==> src/rtl/uartlite_pkg.sv <==
// Shared register map, STAT/CTRL bit positions and response codes for the UART Lite loopback slave.
// No logic; constants only.
package uartlite_pkg;

  typedef enum logic [1:0] {
    REG_RX   = 2'd0,
    REG_TX   = 2'd1,
    REG_STAT = 2'd2,
    REG_CTRL = 2'd3
  } reg_sel_e;

  localparam int STAT_RX_VALID = 0;
  localparam int STAT_RX_FULL  = 1;
  localparam int STAT_TX_EMPTY = 2;
  localparam int STAT_TX_FULL  = 3;
  localparam int STAT_INTR_EN  = 4;
  localparam int STAT_OVERRUN  = 5;

  localparam int CTRL_RST_TX  = 0;
  localparam int CTRL_RST_RX  = 1;
  localparam int CTRL_INTR_EN = 4;

  localparam logic [1:0] RESP_OKAY = 2'b00;

endpackage

==> src/rtl/lite_fifo.sv <==
// Synchronous FIFO with flush; full/empty/count come from the registered occupancy.
// Latency: a push is visible at the head one cycle later.
// Backpressure: pushes while full and pops while empty are ignored; flush beats push/pop.
module lite_fifo #(
  parameter int WIDTH = 8,
  parameter int DEPTH = 16
) (
  input  logic                     clk,
  input  logic                     rst,
  input  logic                     push,
  input  logic [WIDTH-1:0]         push_dat,
  input  logic                     pop,
  input  logic                     flush,
  output logic [WIDTH-1:0]         pop_dat,
  output logic                     full,
  output logic                     empty,
  output logic [$clog2(DEPTH):0]   count
);

  localparam int AW = $clog2(DEPTH);

  logic [WIDTH-1:0] mem [DEPTH];
  logic [AW-1:0]    wr_ptr;
  logic [AW-1:0]    rd_ptr;
  logic             push_ok;
  logic             pop_ok;

  assign full    = (count == (AW+1)'(DEPTH));
  assign empty   = (count == '0);
  assign push_ok = push && !full;
  assign pop_ok  = pop && !empty;
  assign pop_dat = mem[rd_ptr];

  always_ff @(posedge clk or negedge rst) begin
    if (!rst) begin
      wr_ptr <= '0;
      rd_ptr <= '0;
      count  <= '0;
    end else if (flush) begin
      wr_ptr <= '0;
      rd_ptr <= '0;
      count  <= '0;
    end else begin
      if (push_ok) wr_ptr <= wr_ptr + AW'(1);
      if (pop_ok)  rd_ptr <= rd_ptr + AW'(1);
      case ({push_ok, pop_ok})
        2'b10:   count <= count + (AW+1)'(1);
        2'b01:   count <= count - (AW+1)'(1);
        default: count <= count;
      endcase
    end
  end

  // Storage needs no reset; stale entries are unreachable once the pointers clear.
  always_ff @(posedge clk) begin
    if (push_ok) mem[wr_ptr] <= push_dat;
  end

endmodule

==> src/rtl/uartlite_loopback_slave.sv <==
// AXI4-Lite UART Lite register slave whose TX FIFO drains into its RX FIFO, one byte per BYTE_CYCLES.
// Latency: registered one-cycle ready pulses, response valid on the following cycle.
// Backpressure: no new write/read is accepted while its response is still pending.
module uartlite_loopback_slave
  import uartlite_pkg::*;
#(
  parameter int DEPTH       = 16,
  parameter int BYTE_CYCLES = 16
) (
  input  logic        clk,
  input  logic        rst,
  input  logic [31:0] s_axi_awaddr,
  input  logic        s_axi_awvalid,
  output logic        s_axi_awready,
  input  logic [31:0] s_axi_wdata,
  input  logic [3:0]  s_axi_wstrb,
  input  logic        s_axi_wvalid,
  output logic        s_axi_wready,
  output logic [1:0]  s_axi_bresp,
  output logic        s_axi_bvalid,
  input  logic        s_axi_bready,
  input  logic [31:0] s_axi_araddr,
  input  logic        s_axi_arvalid,
  output logic        s_axi_arready,
  output logic [31:0] s_axi_rdata,
  output logic [1:0]  s_axi_rresp,
  output logic        s_axi_rvalid,
  input  logic        s_axi_rready
);

  localparam int              CW       = (BYTE_CYCLES > 1) ? $clog2(BYTE_CYCLES) : 1;
  localparam logic [CW-1:0]   CNT_LAST = CW'(BYTE_CYCLES - 1);
  localparam int              FCW      = $clog2(DEPTH) + 1;

  logic           aw_rdy;
  logic           ar_rdy;
  logic           wr_fire;
  logic           rd_fire;
  reg_sel_e       wr_sel;
  reg_sel_e       rd_sel;

  logic           tx_push, tx_pop, tx_flush, tx_full, tx_empty;
  logic           rx_push, rx_pop, rx_flush, rx_full, rx_empty;
  logic [7:0]     tx_head, rx_head;
  logic [FCW-1:0] tx_count, rx_count;

  logic           ctrl_wr;
  logic           stat_rd;
  logic           xfer;
  logic           ovr_set;
  logic           intr_en;
  logic           overrun;
  logic [CW-1:0]  lb_cnt;
  logic [7:0]     stat;
  logic [7:0]     rd_byte;
  logic           unused_bits;

  assign s_axi_awready = aw_rdy;
  assign s_axi_wready  = aw_rdy;
  assign s_axi_arready = ar_rdy;
  assign s_axi_bresp   = RESP_OKAY;
  assign s_axi_rresp   = RESP_OKAY;

  assign wr_fire = aw_rdy && s_axi_awvalid && s_axi_wvalid;
  assign rd_fire = ar_rdy && s_axi_arvalid;
  assign wr_sel  = reg_sel_e'(s_axi_awaddr[3:2]);
  assign rd_sel  = reg_sel_e'(s_axi_araddr[3:2]);

  assign ctrl_wr  = wr_fire && (wr_sel == REG_CTRL);
  assign tx_push  = wr_fire && (wr_sel == REG_TX) && s_axi_wstrb[0];
  assign tx_flush = ctrl_wr && s_axi_wdata[CTRL_RST_TX];
  assign rx_flush = ctrl_wr && s_axi_wdata[CTRL_RST_RX];
  assign stat_rd  = rd_fire && (rd_sel == REG_STAT);
  assign rx_pop   = rd_fire && (rd_sel == REG_RX) && !rx_empty;

  // A TX flush cancels a transfer landing on the same edge; RX fullness uses the pre-edge count.
  assign xfer    = !tx_empty && (lb_cnt == CNT_LAST) && !tx_flush;
  assign tx_pop  = xfer;
  assign rx_push = xfer;
  assign ovr_set = xfer && rx_full;

  lite_fifo #(.WIDTH(8), .DEPTH(DEPTH)) u_tx_fifo (
    .clk      (clk),
    .rst      (rst),
    .push     (tx_push),
    .push_dat (s_axi_wdata[7:0]),
    .pop      (tx_pop),
    .flush    (tx_flush),
    .pop_dat  (tx_head),
    .full     (tx_full),
    .empty    (tx_empty),
    .count    (tx_count)
  );

  lite_fifo #(.WIDTH(8), .DEPTH(DEPTH)) u_rx_fifo (
    .clk      (clk),
    .rst      (rst),
    .push     (rx_push),
    .push_dat (tx_head),
    .pop      (rx_pop),
    .flush    (rx_flush),
    .pop_dat  (rx_head),
    .full     (rx_full),
    .empty    (rx_empty),
    .count    (rx_count)
  );

  always_comb begin
    stat                = '0;
    stat[STAT_RX_VALID] = !rx_empty;
    stat[STAT_RX_FULL]  = rx_full;
    stat[STAT_TX_EMPTY] = tx_empty;
    stat[STAT_TX_FULL]  = tx_full;
    stat[STAT_INTR_EN]  = intr_en;
    stat[STAT_OVERRUN]  = overrun;
  end

  always_comb begin
    rd_byte = '0;
    case (rd_sel)
      REG_RX:   rd_byte = rx_empty ? 8'h00 : rx_head;
      REG_STAT: rd_byte = stat;
      default:  rd_byte = '0;
    endcase
  end

  // Write channel: ready pulses only when both AW and W are present and no response is pending.
  always_ff @(posedge clk or negedge rst) begin
    if (!rst) begin
      aw_rdy       <= 1'b0;
      s_axi_bvalid <= 1'b0;
    end else begin
      aw_rdy <= !aw_rdy && s_axi_awvalid && s_axi_wvalid && !s_axi_bvalid;
      if (wr_fire)           s_axi_bvalid <= 1'b1;
      else if (s_axi_bready) s_axi_bvalid <= 1'b0;
    end
  end

  always_ff @(posedge clk or negedge rst) begin
    if (!rst) begin
      ar_rdy       <= 1'b0;
      s_axi_rvalid <= 1'b0;
      s_axi_rdata  <= '0;
    end else begin
      ar_rdy <= !ar_rdy && s_axi_arvalid && !s_axi_rvalid;
      if (rd_fire) begin
        s_axi_rvalid <= 1'b1;
        s_axi_rdata  <= {24'h0, rd_byte};
      end else if (s_axi_rready) begin
        s_axi_rvalid <= 1'b0;
      end
    end
  end

  always_ff @(posedge clk or negedge rst) begin
    if (!rst) begin
      intr_en <= 1'b0;
      overrun <= 1'b0;
      lb_cnt  <= '0;
    end else begin
      if (ctrl_wr) intr_en <= s_axi_wdata[CTRL_INTR_EN];
      if (ovr_set)      overrun <= 1'b1;
      else if (stat_rd) overrun <= 1'b0;
      if (tx_flush || tx_empty || xfer) lb_cnt <= '0;
      else                              lb_cnt <= lb_cnt + CW'(1);
    end
  end

  assign unused_bits = ^{s_axi_awaddr[31:4], s_axi_awaddr[1:0], s_axi_araddr[31:4],
                         s_axi_araddr[1:0], s_axi_wdata[31:8], s_axi_wdata[7:5],
                         s_axi_wdata[3:2], s_axi_wstrb[3:1], tx_count, rx_count};

endmodule

==> config.mk <==
export PLATFORM = ihp-sg13g2
export DESIGN_NAME = uartlite_loopback_slave
export DESIGN_NICKNAME = d
export VERILOG_FILES = /design/src/rtl/uartlite_pkg.sv /design/src/rtl/lite_fifo.sv /design/src/rtl/uartlite_loopback_slave.sv
export SDC_FILE = /design/constraint.sdc
export NUM_CORES = 1
export LEC_CHECK = 0
export BUFFER_PORTS_ARGS = -buffer_cell sg13g2_buf_4
export CAP_MARGIN = 5
export CORE_ASPECT_RATIO = 1.4
export CORE_UTILIZATION = 53
export DETAILED_ROUTE_END_ITERATION = 10
export GPL_TIMING_DRIVEN = 0
export PLACE_DENSITY = 0.86
export SYNTH_ARGS = -nofsm -noshare
export SYNTH_HDL_FRONTEND = slang
export SYNTH_SLANG_ARGS = --single-unit
==> constraint.sdc <==
create_clock -name clk -period 1.4 [get_ports clk]
set_clock_uncertainty 0.2 [all_clocks]
set_input_delay 0.14 -clock clk [delete_from_list [all_inputs] [get_ports clk]]
set_output_delay 0.14 -clock clk [all_outputs]
set_load 0.01 [all_outputs]
After elaboration in Yosys (flattened, before gate mapping)
Memories as Yosys holds them, arrays and structs flattened. Index checks and enable logic that the tools add are counted.

$add $sub $neg: 9. Equal/unequal tests: 10. Muxes and demuxes: 25. Reductions and logical operators: 46.

Operator list (count): two-way mux 4 bit (9); logical AND 1 bit (23); adder 4 x 1 -> 4 bit (second input constant) (5); one-hot mux 5 bit (2 select lines) (2); one-hot mux 8 bit (2 select lines) (1); nonzero test 2 bit (7); adder 5 x 1 -> 5 bit (second input constant) (2); equality test 5 bit (second input constant) (2); logical NOT 5 bit (2); two-way mux 1 bit (10); two-way mux 5 bit (2); subtractor 5 x 1 -> 5 bit (second input constant) (2); logical NOT 1 bit (9); equality test 2 bit (second input constant) (4); two-way mux 8 bit (1); equality test 2 x 1 -> 1 bit (second input constant) (3); nonzero test 3 bit (2); equality test 4 bit (second input constant) (1); logical NOT 2 bit (1); logical OR 1 bit (2).

Register bits after elaboration: 44. Memory bits (writable): 256. Input port bits: 107. Word-level logic and storage cells: 106. Memories: 2.

Memories: u_rx_fifo.mem (depth 16, bits a word 8, read ports 1, clocked after Yosys merged registers in 0, wr ports 1, line lite_fifo.sv:22) `logic [WIDTH-1:0] mem [DEPTH];`; u_tx_fifo.mem (depth 16, bits a word 8, read ports 1, clocked after Yosys merged registers in 0, wr ports 1, line lite_fifo.sv:22).

Depth between registers and ports, before layout
Gate-level depths: netlist (run 1).

Word-level depth: 10. Gate-level depth with buffers: 10. Gate-level depth less buffers: 5.

Cells and area by module
Synthesis (run 1) repeated with hierarchy kept, for this count alone.

Cells, all modules: 1094. Area, all modules: 26912.7 µm².

By module, submodules not included: lite_fifo (u_tx_fifo) (instances 1, cells an instance 490, area each 12586.2 µm², sequential area each 6907.4 µm²); lite_fifo (u_rx_fifo) (instances 1, cells an instance 482, area each 12497.6 µm², sequential area each 6907.4 µm²); uartlite_loopback_slave (instances 1, cells an instance 122, area each 1828.9 µm², sequential area each 881.8 µm²).

Worst setup path after synthesis (run 1)
OpenSTA, ideal clock, no wires.

Path type: register to register. Start point: reg aw_rdy (netlist: s_axi_awready). End point: mem u_tx_fifo.mem[15][0]. Setup time: 0.122 ns. Arrival time: 1.180 ns. Data required time: 1.078 ns. Path slack: -0.102 ns. Stages on the path, launching flop included: 8. Buffers on the path: 2. Clock period less this slack: 1.502 ns. Path through: dfrbpq_1 and4_1 buf_2 nand2_2 nor2_2 and4_1 buf_2 mux2_1.

Longest elaborated chain between the ends: 7.

RTL lines: from (decl) (line uartlite_loopback_slave.sv:35) `logic aw_rdy;`; from (signal assigned) (line uartlite_loopback_slave.sv:133) `aw_rdy <= !aw_rdy && s_axi_awvalid && s_axi_wvalid && !s_axi_bvalid;`; logical AND 1 bit (2 in series) (line uartlite_loopback_slave.sv:64) `assign wr_fire = aw_rdy && s_axi_awvalid && s_axi_wvalid;`; logical AND 1 bit (2 in series) (line uartlite_loopback_slave.sv:70) `assign tx_push = wr_fire && (wr_sel == REG_TX) && s_axi_wstrb[0];`; logical AND 1 bit (line lite_fifo.sv:30) `assign push_ok = push && !full;`; two-way mux 1 bit (line lite_fifo.sv:56) `if (push_ok) mem[wr_ptr] <= push_dat;`; two-way mux 1 bit (not written as such) (line lite_fifo.sv:56); to (decl) (line lite_fifo.sv:22).

Every way passes these cells.

Worst setup path after layout (run 1)
Start point: reg u_tx_fifo.rd_ptr[0]. End point: mem u_rx_fifo.mem[4][6].

Longest elaborated chain between the ends: 1.

RTL lines: from (decl) (line lite_fifo.sv:24) `logic [AW-1:0] rd_ptr;`; from (signal assigned) (line lite_fifo.sv:45) `if (pop_ok) rd_ptr <= rd_ptr + AW'(1);`; memory (16 x 8 bit); to (decl) (line lite_fifo.sv:22).

Every way passes these cells.

==> results of run 1 <==
==> path summary, 6_finish.rpt <==
kind	endpoint	slack (ps)	depth (start not counted)
max	u_rx_fifo.mem[4][6]	-370	10
min	u_rx_fifo.count[2]	60	4
max reg2reg	u_rx_fifo.mem[4][6]	-370	10
min reg2reg	s_axi_arready	80	1
max in group asynchronous	u_tx_fifo.count[2]	20	5
min in group asynchronous	s_axi_rdata[4]	350	3
==> per-layer routing <==
layer / GRT usage, % / up-vias
Metal4: 1.57 / 14
Metal3: 13.5 / 634
Metal2: 30.9 / 5081
Metal1: - / 4834
Metal5: 0 / -
==> kinds of logic after synthesis <==
group,share of synthesized area [%]
buffers and inverters,5.41
XOR/XNOR,1.11
other,0.0553
AO/OA/AOI/OAI,1.67
multiplexers,28.1
flip-flops,56.0
AND/OR/NAND/NOR,7.64
==> per-stage QoR <==
step                hold slack (ps)  cells  utilization [%]
floorplan                      13.8   1356                -
global placement               61.3   1380             58.6
detailed placement             65.1   1427             59.3
CTS                            23.7   1556             69.0
global route                   49.1   1564             69.5
finish                         57.6   1564             69.5
==> power groups by stage <==
stage | registers [mW] | logic [mW] | clock network, mW
2_1_floorplan | 12.2 | 2.89 | 0
3_3_place_gp | 12.3 | 3.50 | 0
3_5_place_dp | 12.3 | 3.73 | 0
4_1_cts | 12.2 | 5.20 | 7.12
5_1_grt | 12.3 | 5.70 | 7.45
6_report | 12.3 | 5.51 | 7.16
==> placed cells by master (no fill, tap or decap), types with 27 or more instances in the layout <==
cell,Yosys,layout
mux4_1,64,64
mux2_1,272,272
nand3_1,34,34
tiehi,1,256
buf_1,75,113
dfrbpq_1,300,289
buf_16,0,67
nand2_1,42,27
buf_4,6,45
buf_8,13,79
nor2_1,51,44
tielo,1,28
==> critical path: cells and delay by family (launching register included) <==
family | cells | cell delay (ps)
mux | 2 | 370
simple gates | 1 | 170
compound gates | 1 | 180
buf+inv | 6 | 520
flops | 1 | 210
==> state kept, by name, indices dropped and copies added (netlist names), 4 cells and up <==
| register | cells |
|---|---|
| u_rx_fifo.mem | 128 |
| u_tx_fifo.mem | 128 |
| s_axi_rdata | 8 |
| u_rx_fifo.count | 5 |
| u_tx_fifo.count | 5 |
| lb_cnt | 4 |
| u_rx_fifo.rd_ptr | 4 |
| u_rx_fifo.wr_ptr | 4 |
| u_tx_fifo.rd_ptr | 4 |
| u_tx_fifo.wr_ptr | 4 |
==> repair_timing <==
| action | CTS | global route |
|---|---|---|
| endpoints found under the hold margin | 64 | 0 |
| setup buffers | 75 | 11 |
| gates resized for setup | 235 | 31 |
| hold buffers | 20 | 0 |
| pin swaps | 31 | 14 |
| endpoints found under the setup margin | 290 | 296 |
==> cell type report <==
cell class,count,area (sq um),share of cell area (%)
flip-flops and latches,300,14700,43.3
multi-input cells,619,10200,30.1
repair buffers,170,3040,8.93
tie cells,284,2060,6.06
clock buffers,49,2030,5.96
plain buffers,126,1830,5.39
inverters,15,85.3,0.251
clock inverters,1,10.9,0.0320
==> results.ini, run 1 <==
[outcome]
outcome = complete, but fails checks
violations = setup timing

[power_and_ir_drop]
ir_drop_mv = 59.1
leakage_nw = 1290
combPwrFrac_pct = 22.1
clock_power_share_pct = 28.7
p_sw_share_pct = 19.3
switching_power_mw = 4.81
power_mw = 24.9
powerDensity_nw_per_um2 = 734
intPower_mw = 20.1
pwr-share-seq_pct = 49.2

[critical_path]
path_common_cell = buf_16
critical_path.endpoint_type = flop
crit_arrival_ps = 1760
slowest_stage = mux4_1
cp_max_fo = 8
crit_required_ps = 1390
max_stage_delay_ps = 240
rr_startpoint = u_tx_fifo.rd_ptr[0]
worst_setup_path_start_kind = flop
crit_chain = buf_16 > buf_16 > buf_16 > mux4_1 > a22oi_1 > nand3_1 > buf_4 > buf_8 > buf_16 > mux2_1
path_class = flop to flop
worstSetupStartpoint = u_tx_fifo.rd_ptr[0]

[sta]
rsz0062_at_grt = true
fin_setup_tns_ps = -72290
fanout_violations = 0
worst_pin_slew_ps = 413
fin_crit_sh_pct = 127
relSlewSlack_pct = 83.5
slew_viol_final = 0
clock.fmax_mhz = 565
finalSetupViolCount = 294
finalHoldViolCount = 0
post-route-worst-setup-slack_ps = -371
period_minus_slack_ps = 1770

[routing]
wl_metal2_mm = 32.6
wl_mm = 57.5
maxUsedRoutingLayer = Metal5
antenna_left = 0
wire_per_inst_um = 36.8
vias = 10600
wl_metal3_mm = 19.6
viasPerCell = 6.75
drc = 0
drt_iter0_drc = 897
drt-pass1-iter-count = 5
metal4_length_mm = 5.32

[global_route]
grt_util_all_layers_pct = 11.1
grt-ovfl-total = 0
grt_pass1_wl_mm = 83.6
grt_max_degree = 9
antenna_found_initial = 0
grt_pass1_vias = 10400

[cells_and_area]
fin_nets = 1670
n_fill_cell = 1773
fin_area_sq_um = 34000
area_growth_syn_to_layout_pct = 29.6
drive_above_1_share_pct = 17.2
diodes = 0

[placed_design]
place_congestion = 0.456
pre_cts_slack_ps = -1480
dp_hpwl_mm = 35.3
dpl_cell_area_sq_um = 29100
numPortBuffers = 24

[logic_synthesis]
synth.avg_cell_area_sq_um = 24.4
yosysWarnings = 1
synth-seq-cells = 300
yosysTopAreaCell = dfrbpq_1
synth_top_area_share_pct = 56.0
ys_types = 31
synthTopCellsByArea = dfrbpq_1 (56%), mux2_1 (19%), mux4_1 (9.3%)
synth_seq_area_share_pct = 56.0
netlist_area_sq_um = 26200
synth_common_cells = dfrbpq_1 (300), mux2_1 (272), buf_1 (75)
synth_cells = 1074
synthFlopType = dfrbpq_1
synth.most_common_cell = dfrbpq_1

[floorplanning]
start_util_pct = 53.6
core_area_sq_um = 49000
ios = 148
die_area_sq_um = 66500
die_x_um = 223
taps = 0
rows = 69
die_h_um = 298

[clock_tree]
tritoncts = done
cts_made_buffers = 47
clock_latency_ps = 310
clkTransAtPathRegs_ps = 30
root_buffer = buf_8
cts-htree-levels = 3
cts_buffer_depth = 3
clock-sinks = 300

[worst_hold_path]
hp-class = primary input to flop
min-delay-start = s_axi_awaddr[3]

[run]
maxCapViolCount = 0

Note: power is estimated with default switching activity, not from simulation.
==> run 2: changes to the inputs <==
--- a/config.mk
+++ b/config.mk
@@ -8,10 +8,11 @@
 export BUFFER_PORTS_ARGS = -buffer_cell sg13g2_buf_4
 export CAP_MARGIN = 5
 export CORE_ASPECT_RATIO = 1.4
-export CORE_UTILIZATION = 53
+export CORE_UTILIZATION = 54
+export CTS_BUF_LIST = sg13g2_buf_8
 export DETAILED_ROUTE_END_ITERATION = 10
 export GPL_TIMING_DRIVEN = 0
-export PLACE_DENSITY = 0.86
+export PLACE_DENSITY = 0.87
 export SYNTH_ARGS = -nofsm -noshare
 export SYNTH_HDL_FRONTEND = slang
 export SYNTH_SLANG_ARGS = --single-unit
==> results.ini, run 2 (synthesis gave the netlist of run 1 again) <==
[clock_tree]
clkTransAtPathRegs_ps = 30  ; about the same
tritoncts = done  ; unchanged
cts_made_buffers = 47  ; unchanged
clock-sinks = 300  ; unchanged
clock_latency_ps = 290  ; was 310 ps
root_buffer = buf_8  ; unchanged
cts-htree-levels = 3  ; unchanged
cts_buffer_depth = 3  ; unchanged

[critical_path]
critical_path.endpoint_type = flop  ; unchanged
worstSetupStartpoint = u_tx_fifo.rd_ptr[0]  ; unchanged
r2r_slack_ps = -440  ; was -370 ps
path_class = flop to flop  ; unchanged
rr_startpoint = u_tx_fifo.rd_ptr[0]  ; unchanged
crit_required_ps = 1370  ; was 1390 ps
cp_max_fo = 5  ; was 8
worst_setup_path_start_kind = flop  ; unchanged
crit_arrival_ps = 1810  ; was 1760 ps

[cells_and_area]
seqCellArea_sq_um = 14700  ; about the same
drive_above_1_share_pct = 18.8  ; was 17.2%
reg_top3 = u_rx_fifo.mem x128, u_tx_fifo.mem x128, s_axi_rdata x8  ; unchanged
area_growth_syn_to_layout_pct = 27.1  ; was 29.6%
final_cell_mix = dfrbpq_1 (283), mux2_1 (272), tiehi (256)  ; was dfrbpq_1 (289), mux2_1 (272), tiehi (256)
fin_nets = 1690  ; was 1670
multi_input_area_sq_um = 10300  ; was 10200 sq um
n_fill_cell = 1771  ; was 1773
final_common_cell = dfrbpq_1  ; unchanged
fin_area_sq_um = 33300  ; was 34000 sq um
diodes = 0  ; unchanged

[power_and_ir_drop]
ir_drop_mv = 11.5  ; was 59.1 mV
intPower_mw = 18.2  ; was 20.1 mW
powerDensity_nw_per_um2 = 681  ; was 734 nW/um^2
clock_power_share_pct = 21.1  ; was 28.7%
pwr-share-seq_pct = 54.0  ; was 49.2%
switching_power_mw = 4.49  ; was 4.81 mW
p_sw_share_pct = 19.8  ; was 19.3%
leakage_nw = 1220  ; was 1290 nW
combPwrFrac_pct = 24.9  ; was 22.1%

[worst_hold_path]
hp-class = primary input to flop  ; unchanged
min-delay-start = s_axi_araddr[3]  ; was s_axi_awaddr[3]

[global_route]
grt_pass1_vias = 10200  ; was 10400
grt_util_all_layers_pct = 10.6  ; was 11.1%
grt_max_degree = 9  ; unchanged
grt-ovfl-total = 0  ; unchanged
antenna_found_initial = 0  ; unchanged
grt_pass1_wl_mm = 80.3  ; was 83.6 mm

[placed_design]
dp_hpwl_mm = 34.7  ; was 35.3 mm
dpl_cell_area_sq_um = 29100  ; about the same
numPortBuffers = 24  ; unchanged
place_congestion = 0.487  ; was 0.456

[floorplanning]
core_area_sq_um = 47700  ; was 49000 sq um
taps = 0  ; unchanged
ios = 148  ; unchanged
start_util_pct = 54.9  ; was 53.6%
die_x_um = 221  ; was 223 um
die_area_sq_um = 65500  ; was 66500 sq um
die_h_um = 296  ; was 298 um
rows = 68  ; was 69

[routing]
wl_metal3_mm = 19.9  ; was 19.6 mm
drt-pass1-iter-count = 4  ; was 5
wl_mm = 56.9  ; was 57.5 mm
wl_metal2_mm = 32.7  ; was 32.6 mm
metal4_length_mm = 4.30  ; was 5.32 mm
viasPerCell = 6.63  ; was 6.75
antenna_left = 0  ; unchanged
drt_iter0_drc = 933  ; was 897
wire_per_inst_um = 35.9  ; was 36.8 um
drc = 0  ; unchanged
vias = 10500  ; was 10600

[sta]
fanout_violations = 0  ; unchanged
post-route-worst-setup-slack_ps = -438  ; was -371 ps
fin_crit_sh_pct = 131  ; was 127%
worst_pin_slew_ps = 315  ; was 413 ps
period_minus_slack_ps = 1840  ; was 1770 ps
slew_viol_final = 0  ; unchanged
finalSetupViolCount = 279  ; was 294
hold_ws_ps = 21.4  ; was 57.6 ps
clock.fmax_mhz = 544  ; was 565 MHz
finalHoldViolCount = 0  ; unchanged
relSlewSlack_pct = 87.4  ; was 83.5%
fin_setup_tns_ps = -74440  ; was -72290 ps
rsz0062_at_grt = true  ; unchanged

[outcome]
violations = setup timing  ; unchanged
outcome = complete, but fails checks  ; unchanged

[run]
maxCapViolCount = 0  ; unchanged

## run 2: power by group through the flow
stage	Sequential, mW	Combinational (mW)	Clock [mW]
after detailed placement	12.3	3.74	0
after CTS	12.2	5.06	4.71
final	12.3	5.66	4.78
after floorplan	12.2	2.89	0
after global placement	12.3	3.51	0
after global routing	12.3	5.86	5.06
## run 2: worst paths after layout
path                                  endpoint  cells after the start
min                             s_axi_rdata[0]                      4
min reg2reg                      s_axi_arready                      1
min in group asynchronous   u_tx_fifo.count[4]                      3
max reg2reg                u_rx_fifo.mem[8][2]                     10
max                        u_rx_fifo.mem[8][2]                     10
max in group asynchronous       s_axi_rdata[6]                      5
## run 2: cell type report
type,instances,share of cell area (%)
Buffer,122,5.26
Clock buffer,49,3.47
Clock inverter,1,0.0327
Inverter,15,0.256
Multi-Input combinational cell,619,30.9
Sequential cell,300,44.2
Tie cell,284,6.18
Timing Repair Buffer,194,9.77
## run 2: metrics by stage
stage               power (mW)  setup slack (ps)  utilization (%)  instances
floorplan                 15.1             -80.0                -       1356
global placement          15.8              -473             60.1       1380
detailed placement        16.0             -1460             60.9       1428
CTS                       22.0              -449             68.1       1556
global route              23.2              -484             69.8       1584
finish                    22.7              -438             69.8       1584
## run 2: worst max-delay path: stages, from the launching register on
cell and delay [ps]:
dfrbpq_2 210, buf_16 90, buf_16 70, buf_16 60
mux4_1 220, a22oi_1 200, nand3_1 210, buf_2 150
buf_8 90, buf_8 70, mux2_1 130
## run 2: per-layer routing
metal / GRT usage [%] / part of all wire [%] / vias up
Metal1: - / - / 4867
Metal2: 29.4 / 57 / 5142
Metal4: 1.23 / 7.6 / 4
Metal5: 0 / 0.0088 / -
Metal3: 13.3 / 35 / 488
## run 2: repair_timing
action                                 CTS  global route
pin swaps                               25            38
endpoints found under the hold margin   60             1
resized for setup                      183           107
setup buffers                           73            47
hold buffers                            17             1
setup endpoints to repair              286           289
==> run 3: changes to the inputs <==
--- a/config.mk
+++ b/config.mk
@@ -12,7 +12,10 @@
 export CTS_BUF_LIST = sg13g2_buf_8
 export DETAILED_ROUTE_END_ITERATION = 10
 export GPL_TIMING_DRIVEN = 0
+export MAX_ROUTING_LAYER = Metal4
 export PLACE_DENSITY = 0.87
+export SETUP_SLACK_MARGIN = 0.4
 export SYNTH_ARGS = -nofsm -noshare
 export SYNTH_HDL_FRONTEND = slang
+export SYNTH_HIERARCHICAL = 1
 export SYNTH_SLANG_ARGS = --single-unit
==> results.ini, run 3 <==
[logic_synthesis]
synth.most_common_cell = dfrbpq_1  ; unchanged
synth_common_cells = dfrbpq_1 (300), mux2_1 (279), buf_1 (82)  ; was dfrbpq_1 (300), mux2_1 (272), buf_1 (75)
synth_cells = 1094  ; was 1074
synth-seq-cells = 300  ; unchanged
synth_comb_area_leader = multiplexers  ; unchanged
yosysTopAreaCell = dfrbpq_1  ; unchanged
synth.area.mux_share_pct = 28.3  ; was 28.1%
synth_seq_area_share_pct = 54.6  ; was 56.0%
synthFlopType = dfrbpq_1  ; unchanged
synth_compound_area_share_pct = 2.42  ; was 1.67%
yosys.area_share.simple_pct = 7.28  ; was 7.64%
synth-xor-area-share_pct = 0.431  ; was 1.11%
ys_types = 39  ; was 31
yosysWarnings = 5  ; was 1
netlist_area_sq_um = 26900  ; was 26200 sq um
synth.avg_cell_area_sq_um = 24.6  ; was 24.4 sq um
synthTopCellsByArea = dfrbpq_1 (55%), mux2_1 (19%), mux4_1 (9.5%)  ; was dfrbpq_1 (56%), mux2_1 (19%), mux4_1 (9.3%)
synth_top_area_share_pct = 54.6  ; was 56.0%

[critical_path]
crit_required_ps = 1360  ; was 1370 ps
max_stage_delay_ps = 190  ; was 220 ps
path_class = flop to flop  ; unchanged
worst_setup_path_start_kind = flop  ; unchanged
critical_path.endpoint_type = flop  ; unchanged
crit_chain = buf_8 > buf_16 > or4_1 > buf_8 > nor2_2 > a21o_2 > nor2_2 > buf_8 > inv_8 > a21oi_2 > buf_8 > buf_16 > nand3_1 > buf_8 > mux2_1  ; was buf_16 > buf_16 > buf_16 > mux4_1 > a22oi_1 > nand3_1 > buf_2 > buf_8 > buf_8 > mux2_1
path_common_cell = buf_8  ; was buf_16
cp_max_fo = 8  ; was 5
crit_arrival_ps = 1850  ; was 1810 ps
slowest_stage = dfrbpq_2  ; was mux4_1
cp_top_family = buffers and inverters  ; unchanged
cp.buffers_inverters = 8  ; was 6

[global_route]
grt_max_degree = 9  ; unchanged
grt_util_all_layers_pct = 13.7  ; was 10.6%
grt_pass1_vias = 10300  ; was 10200
grt_pass1_wl_mm = 77.3  ; was 80.3 mm
grt-ovfl-total = 0  ; unchanged
antenna_found_initial = 0  ; unchanged

[floorplanning]
die_h_um = 299  ; was 296 um
die_area_sq_um = 66900  ; was 65500 sq um
taps = 0  ; unchanged
start_util_pct = 54.8  ; was 54.9%
core_area_sq_um = 49100  ; was 47700 sq um
ios = 148  ; unchanged
rows = 69  ; was 68
die_x_um = 224  ; was 221 um

[clock_tree]
clock-sinks = 300  ; unchanged
tritoncts = done  ; unchanged
clkTransAtPathRegs_ps = 30  ; about the same
cts-htree-levels = 3  ; unchanged
cts_made_buffers = 47  ; unchanged
root_buffer = buf_8  ; unchanged
cts_buffer_depth = 3  ; unchanged
clock_latency_ps = 290  ; about the same

[sta]
clock.fmax_mhz = 529  ; was 544 MHz
fin_setup_tns_ps = -110750  ; was -74440 ps
relSlewSlack_pct = 87.1  ; was 87.4%
period_minus_slack_ps = 1890  ; was 1840 ps
fanout_violations = 0  ; unchanged
rsz0062_at_grt = true  ; unchanged
finalSetupViolCount = 290  ; was 279
fin_crit_sh_pct = 135  ; was 131%
slew_viol_final = 0  ; unchanged
finalHoldViolCount = 0  ; unchanged
post-route-worst-setup-slack_ps = -490  ; was -438 ps
worst_pin_slew_ps = 322  ; was 315 ps

[cells_and_area]
area_growth_syn_to_layout_pct = 24.9  ; was 27.1%
final_common_cell = dfrbpq_1  ; unchanged
drive_above_1_share_pct = 17.9  ; was 18.8%
fin_nets = 1700  ; was 1690
reg_top3 = u_rx_fifo/mem x128, u_tx_fifo/mem x128, s_axi_rdata x8  ; was u_rx_fifo.mem x128, u_tx_fifo.mem x128, s_axi_rdata x8
final_cell_mix = dfrbpq_1 (291), mux2_1 (279), tiehi (256)  ; was dfrbpq_1 (283), mux2_1 (272), tiehi (256)
diodes = 0  ; unchanged
layoutNonFillerInstCount = 1594  ; was 1584
n_fill_cell = 1965  ; was 1771

[placed_design]
place_congestion = 0.556  ; was 0.487
dp_hpwl_mm = 35.7  ; was 34.7 mm
dp.cells = 1455  ; was 1428
numPortBuffers = 26  ; was 24

[routing]
drt-pass1-iter-count = 5  ; was 4
antenna_left = 0  ; unchanged
viasPerCell = 6.31  ; was 6.63
wire_per_inst_um = 32.3  ; was 35.9 um
drt_iter0_drc = 656  ; was 933
wl_mm = 51.5  ; was 56.9 mm
vias = 10100  ; was 10500
drc = 0  ; unchanged

[outcome]
outcome = complete, but fails checks  ; unchanged
violations = setup timing  ; unchanged

[run]
maxCapViolCount = 0  ; unchanged

[power_and_ir_drop]
power_mw = 22.1  ; was 22.7 mW
ir_drop_mv = 12.4  ; was 11.5 mV
powerDensity_nw_per_um2 = 659  ; was 681 nW/um^2
leakage_nw = 1270  ; was 1220 nW

[worst_hold_path]
hp-class = primary input to flop  ; unchanged

-- run 3: changes by cell type after synthesis, moves of 8 or more --
cell / change
buf_4: +15
nand2b_1: -8
nand2_1: -17
buf_8: +12
nor2_1: -15
xor2_1: -8
inv_1: +10
buf_2: -24
a22oi_1: -13
nor4_1: +11
or3_1: +8
and2_1: -9
a221oi_1: +9
-- run 3: per-stage QoR --
step / setup WS, ps / instance area [sq um] / util (%) / hold slack [ps]
2_1_floorplan: -282 / 29500 / - / 13.8
3_3_place_gp: -803 / 29900 / 60.9 / 53.8
3_5_place_dp: -1300 / 30300 / 61.7 / 58.3
4_1_cts: -480 / 33200 / 67.6 / 4.97
5_1_grt: -607 / 33600 / 68.5 / 9.46
6_report: -490 / 33600 / 68.5 / 30.1
-- run 3: kinds of logic (layout without fill, tap and decap cells) --
group                  count (synthesis)  in the layout
buffers and inverters                174            393
other                                  3            284
flip-flops                           300            300
XOR/XNOR                               8              8
multiplexers                         346            346
AND/OR/NAND/NOR                      203            203
AO/OA/AOI/OAI                         60             60
-- run 3: path summary, 6_finish.rpt --
kind	slack (ps)	start	end	cells past startpoint
max	-490	u_tx_fifo/count[2]	u_rx_fifo/mem[1][3]	15
min	30	s_axi_wdata[4]	u_tx_fifo/mem[6][4]	3
max reg2reg	-490	u_tx_fifo/count[2]	u_rx_fifo/mem[1][3]	15
min reg2reg	70	s_axi_bvalid	s_axi_awready	1
max in group asynchronous	310	rst	u_tx_fifo/count[1]	4
min in group asynchronous	120	rst	u_rx_fifo/count[2]	3
-- run 3: metal layers --
metal / track usage (%) / up-vias / routed length (um)
Metal1: - / 4951 / -
Metal2: 27.6 / 4704 / 29700
Metal3: 12.8 / 406 / 18700
Metal4: 1.04 / 0 / 3080
Metal5: - / - / 0
-- run 3: area by class of cell --
type                       count  area (sq um)  share of cell area [%]
tie                          284          2060                    6.13
timing repair buffer         169          2550                    7.60
sequential                   300         14700                    43.8
clock inverter                 1          10.9                  0.0324
buffer                       149          2380                    7.07
clock buffer                  49          1160                    3.44
multi-input combinational    617         10500                    31.4
inverter                      25           192                   0.572
-- run 3: power breakdown --
part | internal [mW] | total (mW) | switching, mW
Sequential | 12.0 | 12.1 | 0.132
Clock | 2.59 | 4.68 | 2.09
Combinational | 3.45 | 5.32 | 1.86
-- run 3: tightest hold or removal path: cells and delay by family --
kind     cells  cell delay (ps)
mux          1              140
buf+inv      2              200
-- run 3: repair_timing --
action | in CTS | in global routing
setup buffers | 43 | 24
setup endpoints to repair | 305 | 308
hold buffers | 22 | 0
pin swaps | 33 | 31
endpoints found under the hold margin | 47 | 0
gates resized for setup | 155 | 39
